[src/rtl/axi_lite_pkg.sv]
// axi_lite_pkg: shared types for the AXI4-Lite memory slave.
// Holds response codes, the channel FSM state enums and the address decoder.
package axi_lite_pkg;

    typedef logic [1:0] resp_t;

    localparam resp_t RESP_OKAY   = 2'b00;
    localparam resp_t RESP_EXOKAY = 2'b01;
    localparam resp_t RESP_SLVERR = 2'b10;
    localparam resp_t RESP_DECERR = 2'b11;

    localparam int DEC_AW = 64;
    localparam int DEC_IW = 32;

    typedef enum logic [1:0] {W_IDLE, W_WAIT, W_RESP} wr_state_t;
    typedef enum logic [1:0] {R_IDLE, R_WAIT, R_DATA} rd_state_t;

    typedef struct packed {
        resp_t             resp;
        logic [DEC_IW-1:0] idx;
    } dec_t;

    // BASE_ADDR is aligned to the window size, so the low bits of the
    // offset equal the low bits of the address itself.
    function automatic dec_t addr_decode(
        input logic [DEC_AW-1:0] addr,
        input logic [DEC_AW-1:0] base,
        input int unsigned       depth,
        input int unsigned       lsb
    );
        dec_t              d;
        logic [DEC_AW-1:0] off;
        logic [DEC_AW-1:0] span;
        logic [DEC_AW-1:0] lmask;
        off   = addr - base;
        span  = DEC_AW'(depth) << lsb;
        lmask = (DEC_AW'(1) << lsb) - DEC_AW'(1);
        d.idx = DEC_IW'(off >> lsb);
        if ((addr < base) || (off >= span)) begin
            d.resp = RESP_DECERR;
        end else if ((off & lmask) != '0) begin
            d.resp = RESP_SLVERR;
        end else begin
            d.resp = RESP_OKAY;
        end
        return d;
    endfunction

endpackage

[src/rtl/axi_lite_strb_mem.sv]
// axi_lite_strb_mem: DEPTH x DATA_WIDTH storage, byte-masked write port,
// registered read port with clear; i_rst asynchronously zeroes everything.
module axi_lite_strb_mem #(
    parameter  int DATA_WIDTH = 32,
    parameter  int DEPTH      = 16,
    localparam int IW         = $clog2(DEPTH),
    localparam int NB         = DATA_WIDTH / 8
) (
    input  logic                  i_clk,
    input  logic                  i_rst,
    input  logic                  i_we,
    input  logic [IW-1:0]         i_waddr,
    input  logic [NB-1:0]         i_wstrb,
    input  logic [DATA_WIDTH-1:0] i_wdata,
    input  logic                  i_re,
    input  logic                  i_rclr,
    input  logic [IW-1:0]         i_raddr,
    output logic [DATA_WIDTH-1:0] o_rdata
);

    logic [DATA_WIDTH-1:0] r_mem [DEPTH];
    logic [DATA_WIDTH-1:0] r_rdata;

    always_ff @(posedge i_clk or posedge i_rst) begin
        if (i_rst) begin
            for (int i = 0; i < DEPTH; i++) begin
                r_mem[i] <= '0;
            end
        end else if (i_we) begin
            for (int b = 0; b < NB; b++) begin
                if (i_wstrb[b]) begin
                    r_mem[i_waddr][8*b +: 8] <= i_wdata[8*b +: 8];
                end
            end
        end
    end

    // Read-before-write: a read on the commit edge sees the old word.
    always_ff @(posedge i_clk or posedge i_rst) begin
        if (i_rst) begin
            r_rdata <= '0;
        end else if (i_rclr) begin
            r_rdata <= '0;
        end else if (i_re) begin
            r_rdata <= r_mem[i_raddr];
        end
    end

    assign o_rdata = r_rdata;

endmodule

[src/rtl/axi_lite_mem_slave.sv]
// axi_lite_mem_slave: AXI4-Lite memory target with byte strobes, wait states
// and DECERR/SLVERR decode. Ports: AW/W/B write channels, AR/R read channels.
module axi_lite_mem_slave
    import axi_lite_pkg::*;
#(
    parameter int                    ADDR_WIDTH  = 32,
    parameter int                    DATA_WIDTH  = 32,
    parameter int                    DEPTH       = 16,
    parameter logic [ADDR_WIDTH-1:0] BASE_ADDR   = '0,
    parameter int                    WAIT_CYCLES = 0
) (
    input  logic                    ACLK,
    input  logic                    ARESET,
    input  logic [ADDR_WIDTH-1:0]   AWADDR,
    input  logic                    AWVALID,
    output logic                    AWREADY,
    input  logic [DATA_WIDTH-1:0]   WDATA,
    input  logic [DATA_WIDTH/8-1:0] WSTRB,
    input  logic                    WVALID,
    output logic                    WREADY,
    output logic [1:0]              BRESP,
    output logic                    BVALID,
    input  logic                    BREADY,
    input  logic [ADDR_WIDTH-1:0]   ARADDR,
    input  logic                    ARVALID,
    output logic                    ARREADY,
    output logic [DATA_WIDTH-1:0]   RDATA,
    output logic [1:0]              RRESP,
    output logic                    RVALID,
    input  logic                    RREADY
);

    localparam int NB  = DATA_WIDTH / 8;
    localparam int LSB = $clog2(NB);
    localparam int IW  = $clog2(DEPTH);
    localparam logic [3:0] WAIT_LAST =
        (WAIT_CYCLES > 0) ? 4'(WAIT_CYCLES - 1) : 4'd0;

    // ---------------- write channel ----------------
    wr_state_t             r_wstate;
    logic                  r_awready;
    logic                  r_wready;
    logic                  r_aw_got;
    logic                  r_w_got;
    logic [ADDR_WIDTH-1:0] r_awaddr;
    logic [DATA_WIDTH-1:0] r_wdata;
    logic [NB-1:0]         r_wstrb;
    logic                  r_bvalid;
    resp_t                 r_bresp;
    logic [3:0]            r_wcnt;

    wr_state_t             w_wstate_n;
    logic                  w_awready_n;
    logic                  w_wready_n;
    logic                  w_aw_got_n;
    logic                  w_w_got_n;
    logic [ADDR_WIDTH-1:0] w_awaddr_n;
    logic [DATA_WIDTH-1:0] w_wdata_n;
    logic [NB-1:0]         w_wstrb_n;
    logic                  w_bvalid_n;
    resp_t                 w_bresp_n;
    logic [3:0]            w_wcnt_n;

    logic                  w_aw_hs;
    logic                  w_w_hs;
    logic [ADDR_WIDTH-1:0] w_cur_addr;
    logic [DATA_WIDTH-1:0] w_cur_data;
    logic [NB-1:0]         w_cur_strb;
    dec_t                  w_wdec;
    logic                  w_widx_ok;
    logic                  w_commit;
    logic                  w_mem_we;

    assign w_aw_hs = AWVALID & r_awready;
    assign w_w_hs  = WVALID & r_wready;

    // Commit may happen on the very edge that captures AW or W.
    assign w_cur_addr = w_aw_hs ? AWADDR : r_awaddr;
    assign w_cur_data = w_w_hs ? WDATA : r_wdata;
    assign w_cur_strb = w_w_hs ? WSTRB : r_wstrb;

    assign w_wdec = addr_decode(DEC_AW'(w_cur_addr), DEC_AW'(BASE_ADDR),
                                DEPTH, LSB);
    assign w_widx_ok = (w_wdec.idx >> IW) == '0;
    assign w_mem_we  = w_commit & (w_wdec.resp == RESP_OKAY) & w_widx_ok;

    always_comb begin
        w_wstate_n  = r_wstate;
        w_awready_n = r_awready;
        w_wready_n  = r_wready;
        w_aw_got_n  = r_aw_got;
        w_w_got_n   = r_w_got;
        w_awaddr_n  = r_awaddr;
        w_wdata_n   = r_wdata;
        w_wstrb_n   = r_wstrb;
        w_bvalid_n  = r_bvalid;
        w_bresp_n   = r_bresp;
        w_wcnt_n    = r_wcnt;
        w_commit    = 1'b0;
        unique case (r_wstate)
            W_IDLE: begin
                if (w_aw_hs) begin
                    w_aw_got_n = 1'b1;
                    w_awaddr_n = AWADDR;
                end
                if (w_w_hs) begin
                    w_w_got_n = 1'b1;
                    w_wdata_n = WDATA;
                    w_wstrb_n = WSTRB;
                end
                w_awready_n = ~(r_aw_got | w_aw_hs);
                w_wready_n  = ~(r_w_got | w_w_hs);
                if ((r_aw_got | w_aw_hs) && (r_w_got | w_w_hs)) begin
                    w_bresp_n = w_wdec.resp;
                    if (WAIT_CYCLES > 0) begin
                        w_wstate_n = W_WAIT;
                        w_wcnt_n   = 4'd0;
                    end else begin
                        w_wstate_n = W_RESP;
                        w_bvalid_n = 1'b1;
                        w_commit   = 1'b1;
                    end
                end
            end
            W_WAIT: begin
                if (r_wcnt == WAIT_LAST) begin
                    w_wstate_n = W_RESP;
                    w_bvalid_n = 1'b1;
                    w_commit   = 1'b1;
                end else begin
                    w_wcnt_n = r_wcnt + 4'd1;
                end
            end
            W_RESP: begin
                if (BREADY) begin
                    w_wstate_n  = W_IDLE;
                    w_bvalid_n  = 1'b0;
                    w_awready_n = 1'b1;
                    w_wready_n  = 1'b1;
                    w_aw_got_n  = 1'b0;
                    w_w_got_n   = 1'b0;
                end
            end
            default: begin
                w_wstate_n = W_IDLE;
            end
        endcase
    end

    always_ff @(posedge ACLK or posedge ARESET) begin
        if (ARESET) begin
            r_wstate  <= W_IDLE;
            r_awready <= 1'b0;
            r_wready  <= 1'b0;
            r_aw_got  <= 1'b0;
            r_w_got   <= 1'b0;
            r_awaddr  <= '0;
            r_wdata   <= '0;
            r_wstrb   <= '0;
            r_bvalid  <= 1'b0;
            r_bresp   <= RESP_OKAY;
            r_wcnt    <= 4'd0;
        end else begin
            r_wstate  <= w_wstate_n;
            r_awready <= w_awready_n;
            r_wready  <= w_wready_n;
            r_aw_got  <= w_aw_got_n;
            r_w_got   <= w_w_got_n;
            r_awaddr  <= w_awaddr_n;
            r_wdata   <= w_wdata_n;
            r_wstrb   <= w_wstrb_n;
            r_bvalid  <= w_bvalid_n;
            r_bresp   <= w_bresp_n;
            r_wcnt    <= w_wcnt_n;
        end
    end

    // ---------------- read channel ----------------
    rd_state_t  r_rstate;
    logic       r_arready;
    logic       r_rvalid;
    resp_t      r_rresp;
    logic [3:0] r_rcnt;

    rd_state_t  w_rstate_n;
    logic       w_arready_n;
    logic       w_rvalid_n;
    resp_t      w_rresp_n;
    logic [3:0] w_rcnt_n;

    logic       w_ar_hs;
    dec_t       w_rdec;
    logic       w_ridx_ok;
    logic       w_rd_ok;
    logic       w_mem_re;
    logic       w_mem_rclr;

    assign w_ar_hs   = ARVALID & r_arready;
    assign w_rdec    = addr_decode(DEC_AW'(ARADDR), DEC_AW'(BASE_ADDR),
                                   DEPTH, LSB);
    assign w_ridx_ok = (w_rdec.idx >> IW) == '0;
    assign w_rd_ok   = (w_rdec.resp == RESP_OKAY) & w_ridx_ok;

    // The memory's read register doubles as RDATA: loaded on a good AR,
    // zeroed on an error AR and on the R handshake.
    assign w_mem_re   = w_ar_hs & w_rd_ok;
    assign w_mem_rclr = (w_ar_hs & ~w_rd_ok)
                      | ((r_rstate == R_DATA) & RREADY);

    always_comb begin
        w_rstate_n  = r_rstate;
        w_arready_n = r_arready;
        w_rvalid_n  = r_rvalid;
        w_rresp_n   = r_rresp;
        w_rcnt_n    = r_rcnt;
        unique case (r_rstate)
            R_IDLE: begin
                w_arready_n = 1'b1;
                if (w_ar_hs) begin
                    w_arready_n = 1'b0;
                    w_rresp_n   = w_rdec.resp;
                    if (WAIT_CYCLES > 0) begin
                        w_rstate_n = R_WAIT;
                        w_rcnt_n   = 4'd0;
                    end else begin
                        w_rstate_n = R_DATA;
                        w_rvalid_n = 1'b1;
                    end
                end
            end
            R_WAIT: begin
                if (r_rcnt == WAIT_LAST) begin
                    w_rstate_n = R_DATA;
                    w_rvalid_n = 1'b1;
                end else begin
                    w_rcnt_n = r_rcnt + 4'd1;
                end
            end
            R_DATA: begin
                if (RREADY) begin
                    w_rstate_n  = R_IDLE;
                    w_rvalid_n  = 1'b0;
                    w_arready_n = 1'b1;
                end
            end
            default: begin
                w_rstate_n = R_IDLE;
            end
        endcase
    end

    always_ff @(posedge ACLK or posedge ARESET) begin
        if (ARESET) begin
            r_rstate  <= R_IDLE;
            r_arready <= 1'b0;
            r_rvalid  <= 1'b0;
            r_rresp   <= RESP_OKAY;
            r_rcnt    <= 4'd0;
        end else begin
            r_rstate  <= w_rstate_n;
            r_arready <= w_arready_n;
            r_rvalid  <= w_rvalid_n;
            r_rresp   <= w_rresp_n;
            r_rcnt    <= w_rcnt_n;
        end
    end

    // ---------------- storage ----------------
    logic [DATA_WIDTH-1:0] w_mem_rdata;

    axi_lite_strb_mem #(
        .DATA_WIDTH (DATA_WIDTH),
        .DEPTH      (DEPTH)
    ) u_mem (
        .i_clk   (ACLK),
        .i_rst   (ARESET),
        .i_we    (w_mem_we),
        .i_waddr (w_wdec.idx[IW-1:0]),
        .i_wstrb (w_cur_strb),
        .i_wdata (w_cur_data),
        .i_re    (w_mem_re),
        .i_rclr  (w_mem_rclr),
        .i_raddr (w_rdec.idx[IW-1:0]),
        .o_rdata (w_mem_rdata)
    );

    assign AWREADY = r_awready;
    assign WREADY  = r_wready;
    assign BVALID  = r_bvalid;
    assign BRESP   = r_bresp;
    assign ARREADY = r_arready;
    assign RVALID  = r_rvalid;
    assign RRESP   = r_rresp;
    assign RDATA   = w_mem_rdata;

endmodule

[config.mk]
export PLATFORM = asap7
export DESIGN_NAME = axi_lite_mem_slave
export DESIGN_NICKNAME = d
export VERILOG_FILES = /design/src/rtl/axi_lite_pkg.sv /design/src/rtl/axi_lite_strb_mem.sv /design/src/rtl/axi_lite_mem_slave.sv
export SDC_FILE = /design/constraint.sdc
export NUM_CORES = 1
export LEC_CHECK = 0
export BUFFER_PORTS_ARGS = -buffer_cell BUFx2_ASAP7_75t_R
export CORE_UTILIZATION = 55
export CORNER = WC
export CTS_CLUSTER_DIAMETER = 30
export DETAILED_ROUTE_END_ITERATION = 6
export HOLD_SLACK_MARGIN = 15.0
export PLACE_DENSITY = 0.75
export REMOVE_ABC_BUFFERS = 1
export SLEW_MARGIN = 25
export SYNTH_ARGS = -nofsm -noshare
export SYNTH_HDL_FRONTEND = slang
export SYNTH_SLANG_ARGS = --single-unit
export TNS_END_PERCENT = 1
[constraint.sdc]
# times in ps, capacitances in fF
create_clock -name ACLK -period 3330 [get_ports ACLK]
set_clock_uncertainty 5 [all_clocks]
set_input_delay 666 -clock ACLK [delete_from_list [all_inputs] [get_ports ACLK]]
set_output_delay 666 -clock ACLK [all_outputs]
set_load 5 [all_outputs]
==> results.tsv, run 1 <==
metric	value	unit
outcome	completed	
FFs w/ async S/R, synth	100	%
Hold Violations, Final	0	
Synth area leader	DFFASRHQNx1	
Max clock buf depth	3	
vias per cell	8.24	
crit end category	flip-flop	
post-DR wirelength/cell	2.68	um
FF-to-FF Start	WREADY	
1st-pass router iterations	5	
top-count cell post-synth	DFFASRHQNx1	
final setup fails	0	
fin crit share	43.0	%
CTS Root Cell	BUFx8	
hold crit path type	reg2reg	
Mapped Area	518	um^2
First DRT Iteration DRCs	1067	
I/O pin count	148	
Worst Setup Start Kind	input port	
ant diodes	0	
cell area after placement	547	um^2
RSZ-0062 raised after global routing	no	
Worst-path clk slew	22	ps
GRT overflow	0	
M2 usage	34.6	%
TritonCTS Sinks	623	
critical-path maximum fanout	61	
Yosys warnings	1	
WHS Path Cells	1	
Cell variety after synth	38	
min Tclk post-route	1434	ps
Yosys reg bits	623	
worst vdd ir	0.470	mV
post-synth top area share	45.6	%
largest net degree at the start of global routing	100	
CTS tree	built	
detailed placement HPWL	8190	um
Reg2Reg Depth	9	
share of cells above drive strength 1	29.4	%
Setup CP Type	in2reg	
Global Route Usage Sum	13.5	%
Worst Hold End	ARREADY	
FP Rows	113	
core area	934	um^2
Relative slew margins	27.0	%
Post-Route WL	12400	um
total of max-cap violations	0	
worst hold slack	77.6	ps
Lkg Pwr	6.00	uW
port bufs	147	
M4 Use GR	3.12	%
Post-route DRC	0	
vias in the first global route	32100	
Initial Utilization	55.4	%
Avg Cell Area, Syn	0.139	um^2
DRT antenna net count	0	
setup repair bufs after CTS	0	
CTS resizes	0	
startpoint of the worst hold path	ARREADY	
# H-tree levels	2	
GPL Wtd Cong	0.593	
most frequent cells after synthesis	DFFASRHQNx1 (623), OA21x2 (572), INVx1 (495)	
area added between synthesis and finish	10.8	%
Syn Inst Count	3734	
power density cells	752	nW/um^2
Final Max Tran Viols	0	
Die Y-Extent	32.7	um
die span in x	32.7	um
Power, Total	432	uW
main flop type after synthesis	DFFASRHQNx1	
Finished Cell Area	574	um^2
global route hottest layer	M2	
Critical R2R Capture	u_mem.r_mem[53]	
die footprint	1070	um^2
global-route wire length before repair	18600	um
M3 Usage GRT	26.9	%
fin cells	4637	
CP required	3442	ps
achievable frequency	698	MHz
worst skew pair latency	137	ps
flop2flop setup slack	2302	ps
Least-Margin Pin Slew	234	ps
hold_buf cts	0	
Nets	4434	
CTS Buf Count	37	
dpl cells	4520	
most area-consuming cells after synthesis	DFFASRHQNx1 (46%), OA21x2 (11%), OA211x2 (5.9%)	
register area share after synthesis	45.6	%
vias	38200	
Worst Path Arrival	1546	ps
-- where the power goes --
part,internal (uW),switching (uW),leakage [uW]
clock network,72.5,61.5,0.326
logic,51.5,94.6,4.27
registers,135,10.0,1.40
total,259,166,6.00
-- flip-flops by register name, summed over array words and instances (netlist names), 2 cells and up --
name and cells:
RRESP 2, r_awaddr 32, r_wstrb 4, u_mem.r_mem 512
u_mem.o_rdata 32, BRESP 2, r_wdata 32
-- how the worst max path moves through the flow --
stage,startpoint,endpoint,slack [ps],cells past startpoint
floorplan,AWVALID,u_mem.r_mem[0],-623,6
global placement,WVALID,u_mem.r_mem[53],1810,9
detailed placement,WVALID,u_mem.r_mem[51],1796,9
CTS,WVALID,u_mem.r_mem[51],1934,9
global route,AWVALID,u_mem.r_mem[53],1880,10
finish,WVALID,u_mem.r_mem[53],1896,9
-- layout make-up --
type	count	area, um^2
Timing Repair Buffer	280	31.6
Fill cell	4882	361
Tie cell	623	27.3
Tap cell	283	8.25
Inverter	498	22.0
Multi-Input combinational cell	2264	233
Clock inverter	11	0.977
Sequential cell	623	236
Clock buffer	55	14.5
-- through the flow --
step	setup slack [ps]	TNS (ps)	util [%]
floorplan	-623	-413243	-
global placement	1810	0	58.0
detailed placement	1796	0	58.5
CTS	1934	0	60.2
global route	1880	0	61.4
finish	1896	0	61.4
-- placed cells by master, fill, tap and decap left out, types with 16 or more instances in the layout --
master / netlist / routed
OR3x1: 125 / 125
AO21x1: 291 / 282
BUFx16f: 0 / 55
DFFASRHQNx1: 623 / 623
OA21x2: 572 / 572
OR4x1: 208 / 208
AND5x1: 16 / 16
INVx1: 495 / 489
AOI21x1: 29 / 29
OR5x1: 23 / 22
BUFx5: 0 / 17
OA211x2: 263 / 263
BUFx4f: 2 / 31
NAND2x1: 284 / 284
TIEHIx1: 1 / 623
BUFx2: 280 / 163
AO31x2: 27 / 27
AND2x2: 17 / 17
OR2x2: 24 / 24
BUFx6f: 8 / 17
AND3x1: 50 / 50
NOR3x1: 18 / 18
NOR2x1: 108 / 108
BUFx3: 57 / 16
BUFx8: 0 / 17
OAI21x1: 167 / 167
-- metal layers --
metal / part of all wire [%] / wire length, um
M7: 0 / 0
M6: 0.11 / 14
M5: 2.0 / 246
M4: 15 / 1820
M3: 49 / 6050
M2: 34 / 4280
-- cells by family (layout without fill, tap and decap cells) --
logic type / after synthesis / after routing / synth area share [%]
simple gates: 896 / 896 / 16.6
buf+inv: 846 / 844 / 9.45
other cells: 1 / 623 / 0.00845
flops: 623 / 623 / 45.6
compound gates: 1368 / 1368 / 28.3
-- worst max-delay path: stages --
cell	delay, ps
BUFx2	36
NAND2x1	20
BUFx2	100
AO221x1	141
OR3x1	118
BUFx5	121
BUFx3	135
NOR3x1	102
OA21x2	59
No activity file was read; power rests on OpenSTA's default activity.
==> run 2, diff against run 1 <==
--- a/config.mk
+++ b/config.mk
@@ -11,7 +11,7 @@
 export CTS_CLUSTER_DIAMETER = 30
 export DETAILED_ROUTE_END_ITERATION = 6
 export HOLD_SLACK_MARGIN = 15.0
-export PLACE_DENSITY = 0.75
+export PLACE_DENSITY = 0.72
 export REMOVE_ABC_BUFFERS = 1
 export SLEW_MARGIN = 25
 export SYNTH_ARGS = -nofsm -noshare
==> constraint.sdc (replaced) <==
# times in ps, capacitances in fF
create_clock -name ACLK -period 1371 [get_ports ACLK]
set_clock_uncertainty 5 [all_clocks]
set_input_delay 274.2 -clock ACLK [delete_from_list [all_inputs] [get_ports ACLK]]
set_output_delay 274.2 -clock ACLK [all_outputs]
set_load 5 [all_outputs]
==> results.tsv, run 2 (synthesis gave the netlist of run 1 again) <==
metric	value	unit
outcome	completed	
worst skew pair latency	136	ps
max reg flops	512	
Worst Hold End	ARREADY	
crit path cell chain	BUFx2 -> INVx2 -> OR4x1 -> OA21x2 -> OR5x2 -> BUFx5 -> NOR3x1 -> OA21x2	
Levels on crit path	8	
CTS tree	built	
Final Max Tran Viols	0	
Reg2Reg Depth	8	
RSZ-0062 raised after global routing	no	
Least-Margin Pin Slew	242	ps
switching power total	397	uW
crit end category	flip-flop	
final setup fails	0	
Max stage delay on crit path	164	ps
vias	38000	
DP Worst Slack	372	ps
critical-path maximum fanout	60	
CP bufs+invs	3	
GRT overflow	0	
power density cells	1820	nW/um^2
cell area after placement	547	um^2
Post-route DRC	0	
Worst Setup Start Kind	input port	
CP required	1464	ps
clock share of power	32.0	%
CTS Root Cell	BUFx8	
achievable frequency	1120	MHz
GPL Wtd Cong	0.582	
sw frac	38.4	%
Max clock buf depth	3	
dpl cells	4525	
TritonCTS Sinks	623	
vias per cell	8.23	
FF-to-FF Start	AWREADY	
Critical R2R Capture	u_mem.r_mem[47]	
final setup margin	481	ps
Combinational Power Share	33.8	%
setup repair bufs after CTS	0	
Finished Cell Area	569	um^2
core area	934	um^2
hold_buf cts	0	
flop2flop setup slack	539	ps
post-DR wirelength/cell	2.69	um
largest net degree at the start of global routing	91	
1st-pass router iterations	4	
FP Rows	113	
First DRT Iteration DRCs	1161	
detailed placement HPWL	8240	um
hold crit path type	reg2reg	
M3 wire len	6060	um
DRT antenna net count	0	
commonest non-fill, non-tap cells in the layout	DFFASRHQNx1 (623), TIEHIx1 (623), OA21x2 (572), INVx1 (489)	
Relative slew margins	24.3	%
Initial Utilization	55.4	%
Setup CP Type	in2reg	
Lkg Pwr	5.84	uW
area added between synthesis and finish	9.80	%
Top reg by flops	u_mem.r_mem	
Die Y-Extent	32.7	um
Hold Violations, Final	0	
die span in x	32.7	um
Post-Route WL	12400	um
CTS Buf Count	38	
port bufs	147	
Slowest cell on crit path	OR5x2	
wire length on M2	4350	um
fin crit share	64.9	%
Crit path max-delay family	simple AND/OR/NAND/NOR gates	
WHS Path Cells	1	
startpoint of the worst hold path	ARREADY	
Power, Total	1040	uW
Worst Path Arrival	983	ps
global-route wire length before repair	18500	um
fin cells	4616	
min Tclk post-route	890	ps
Nets	4413	
# H-tree levels	2	
WL M4	1750	um
Int Power	632	uW
worst vdd ir	0.887	mV
CTS resizes	0	
Global Route Usage Sum	13.5	%
CP most frequent cell	OA21x2	
vias in the first global route	31900	
total of max-cap violations	0	
Flop pwr share	34.2	%
ant diodes	0	
Worst-path clk slew	21	ps
die footprint	1070	um^2
share of cells above drive strength 1	29.0	%
I/O pin count	148	
worst hold slack	77.6	ps
==> run 2: final cells by class <==
type,instances,area (um^2)
clock buffer,61,15.4
clock inverter,6,0.437
fill,4994,366
inverter,498,22.0
multi-input combinational,2264,233
sequential,623,236
tap,283,8.25
tie,623,27.3
timing repair buffer,258,26.2
==> run 2: worst max-delay path by stage <==
| stage | start | to |
|---|---|---|
| 2_1_floorplan | AWVALID | u_mem.r_mem[0] |
| 3_3_place_gp | AWVALID | u_mem.r_mem[42] |
| 3_5_place_dp | AWVALID | u_mem.r_mem[45] |
| 4_1_cts | AWVALID | u_mem.r_mem[47] |
| 5_1_grt | AWVALID | u_mem.r_mem[47] |
| 6_report | AWVALID | u_mem.r_mem[47] |
==> run 2: per-layer routing <==
metal	vias to the layer above	share of wire (%)	GRT usage (%)
M7	-	0	0
M3	2959	49	27.0
M6	0	0.056	0
M4	196	14	2.97
M1	13300	-	-
M5	4	1.9	1.82
M2	21500	35	34.6
==> run 2: metrics by stage <==
| stage | utilization [%] | setup TNS (ps) |
|---|---|---|
| 2_1_floorplan | - | -1944400 |
| 3_3_place_gp | 58.1 | 0 |
| 3_5_place_dp | 58.6 | 0 |
| 4_1_cts | 60.3 | 0 |
| 5_1_grt | 60.9 | 0 |
| 6_report | 60.9 | 0 |
==> run 2: power groups by stage <==
stage / Clock, uW / Combinational (uW) / Sequential (uW)
2_1_floorplan: 0 / 229 / 368
3_3_place_gp: 0 / 311 / 360
3_5_place_dp: 0 / 336 / 360
4_1_cts: 333 / 337 / 354
5_1_grt: 346 / 363 / 355
6_report: 332 / 350 / 354
==> run 3, diff against run 2 <==
--- a/config.mk
+++ b/config.mk
@@ -5,6 +5,7 @@
 export SDC_FILE = /design/constraint.sdc
 export NUM_CORES = 1
 export LEC_CHECK = 0
+export ABC_AREA = 1
 export BUFFER_PORTS_ARGS = -buffer_cell BUFx2_ASAP7_75t_R
 export CORE_UTILIZATION = 55
 export CORNER = WC
==> constraint.sdc (replaced) <==
# times in ps, capacitances in fF
create_clock -name ACLK -period 900 [get_ports ACLK]
set_clock_uncertainty 5 [all_clocks]
set_input_delay 180 -clock ACLK [delete_from_list [all_inputs] [get_ports ACLK]]
set_output_delay 180 -clock ACLK [all_outputs]
set_load 5 [all_outputs]
==> results.tsv, run 3 <==
metric	value	unit
max reg flops	512	
Nets	5125	
Post-Route WL	13200	um
min Tclk post-route	756	ps
global route hottest layer	M2	
Cell variety after synth	30	
Worst-path clk slew	22	ps
top-count cell post-synth	DFFASRHQNx1	
Hold Violations, Final	0	
largest net degree at the start of global routing	90	
M4 Use GR	2.58	%
ant diodes	0	
Mapped Area	619	um^2
CP required	1015	ps
die span in x	35.5	um
most frequent cells after synthesis	DFFASRHQNx1 (623), INVx1 (610), OAI21x1 (594)	
Yosys reg bits	623	
FP Rows	123	
share of cells above drive strength 1	18.0	%
1st-pass router iterations	4	
Least-Margin Pin Slew	237	ps
CTS tree	built	
Avg Cell Area, Syn	0.141	um^2
final setup fails	0	
Yosys warnings	1	
total of max-cap violations	0	
Global Route Usage Sum	12.5	%
Worst Path Arrival	871	ps
achievable frequency	1320	MHz
post-DR wirelength/cell	2.47	um
CTS resizes	0	
GPL Wtd Cong	0.565	
final core utilization	59.9	%
register area share after synthesis	38.2	%
vias per cell	7.64	
CTS Buf Count	39	
GRT overflow	0	
DRT antenna net count	0	
Initial Utilization	55.7	%
flop2flop setup slack	144	ps
detailed placement HPWL	8790	um
FFs w/ async S/R, synth	100	%
die footprint	1260	um^2
area added between synthesis and finish	7.54	%
core area	1110	um^2
I/O pin count	148	
# H-tree levels	2	
port bufs	147	
hold_buf cts	0	
M2 usage	31.7	%
Fill cells	5832	
Post-route DRC	0	
worst vdd ir	2.00	mV
fin cells	5353	
post-synth top area share	38.2	%
vias in the first global route	36200	
Synth area leader	DFFASRHQNx1	
Max clock buf depth	3	
Syn Inst Count	4385	
RSZ-0062 raised after global routing	no	
commonest non-fill, non-tap cells in the layout	DFFASRHQNx1 (623), TIEHIx1 (623), INVx1 (600), OAI21x1 (594), AO21x1 (535)	
setup repair bufs after CTS	0	
Final Max Tran Viols	0	
power density cells	2380	nW/um^2
hold crit path type	in2async	
worst hold slack	47.6	ps
most area-consuming cells after synthesis	DFFASRHQNx1 (38%), NAND3x1 (13%), OAI21x1 (11%)	
Top reg by flops	u_mem.r_mem	
crit end category	flip-flop	
fin crit share	84.0	%
global-route wire length before repair	20400	um
Relative slew margins	25.9	%
TNS Setup	0	ps
CTS Root Cell	BUFx8	
critical-path maximum fanout	13	
vias	40900	
First DRT Iteration DRCs	796	
M3 Usage GRT	25.4	%
outcome	completed	
dpl cells	5273	
worst skew pair latency	140	ps
Die Y-Extent	35.5	um
main flop type after synthesis	DFFASRHQNx1	
Worst Setup Start Kind	flip-flop	
TritonCTS Sinks	623	
Lkg Pwr	6.27	uW
Setup CP Type	reg2reg	
-- run 3: cell types whose count changed after synthesis, sizes merged, moves of 27 or more --
cell and delta:
BUF -39, NOR2 +40, AO21 +244, INV +193, OA21 -415, OR4 -200, NAND2 +360, OAI21 +427
OA211 -263, AO31 -27, NAND3 +514, OR3 -97
-- run 3: area by class of cell --
cell class / instances / area [um^2] / share of cell area [%]
Multi-Input combinational cell: 2761 / 319 / 47.9
Inverter: 691 / 31.7 / 4.76
Tap cell: 308 / 8.98 / 1.35
Clock inverter: 12 / 1.44 / 0.217
Sequential cell: 623 / 236 / 35.5
Timing Repair Buffer: 279 / 26.8 / 4.03
Tie cell: 623 / 27.3 / 4.09
Clock buffer: 56 / 14.6 / 2.19
-- run 3: critical path: stages (launching register included) --
cell	delay, ps
DFFASRHQNx1	86
INVx1	60
AND2x2	64
INVx1	32
OA21x2	110
INVx1	69
AND3x1	120
INVx1	113
OAI21x1	53
NAND2x2	18
-- run 3: logic make-up (layout without fill, tap and decap cells) --
group,Yosys count,count (layout),synth area share [%]
and+or+nand+nor,1419,1419,28.9
AOI/OAI and AO/OA,1342,1342,22.5
buffers and inverters,1000,1038,10.4
DFF,623,623,38.2
other,1,623,0.00707
-- run 3: metal layers --
layer  vias to the layer above  wire [um]
M2                       23300       4850
M1                       14800          -
M3                        2617       6590
M7                           -          0
M4                         132       1600
M5                           2        184
M6                           0          1
-- run 3: where the power goes --
group | switching [uW] | total (uW) | internal (uW)
combinational | 472 | 624 | 147
sequential | 23.3 | 456 | 431
clock | 237 | 507 | 270
total | 732 | 1590 | 849
-- run 3: per-stage QoR --
step / total power, uW / area, um^2 / setup WS (ps)
after global routing: 1640 / 666 / 120
final: 1590 / 666 / 144
after global placement: 1070 / 645 / 30.4
after detailed placement: 1080 / 646 / 75.6
after floorplan: 965 / 613 / -2419
after CTS: 1580 / 662 / 149
-- run 3: final timing paths --
check / startpoint / to / cells after the start
worst max-delay path: WREADY / u_mem.r_mem[203] / 9
worst min-delay path: ARESET / r_wdata[10] / 2
worst max register to register: WREADY / u_mem.r_mem[203] / 9
worst min register to register: RRESP[1] / RRESP[1] / 1
max in group asynchronous: ARESET / r_awaddr[16] / 6
min in group ACLK: BREADY / r_aw_got / 2
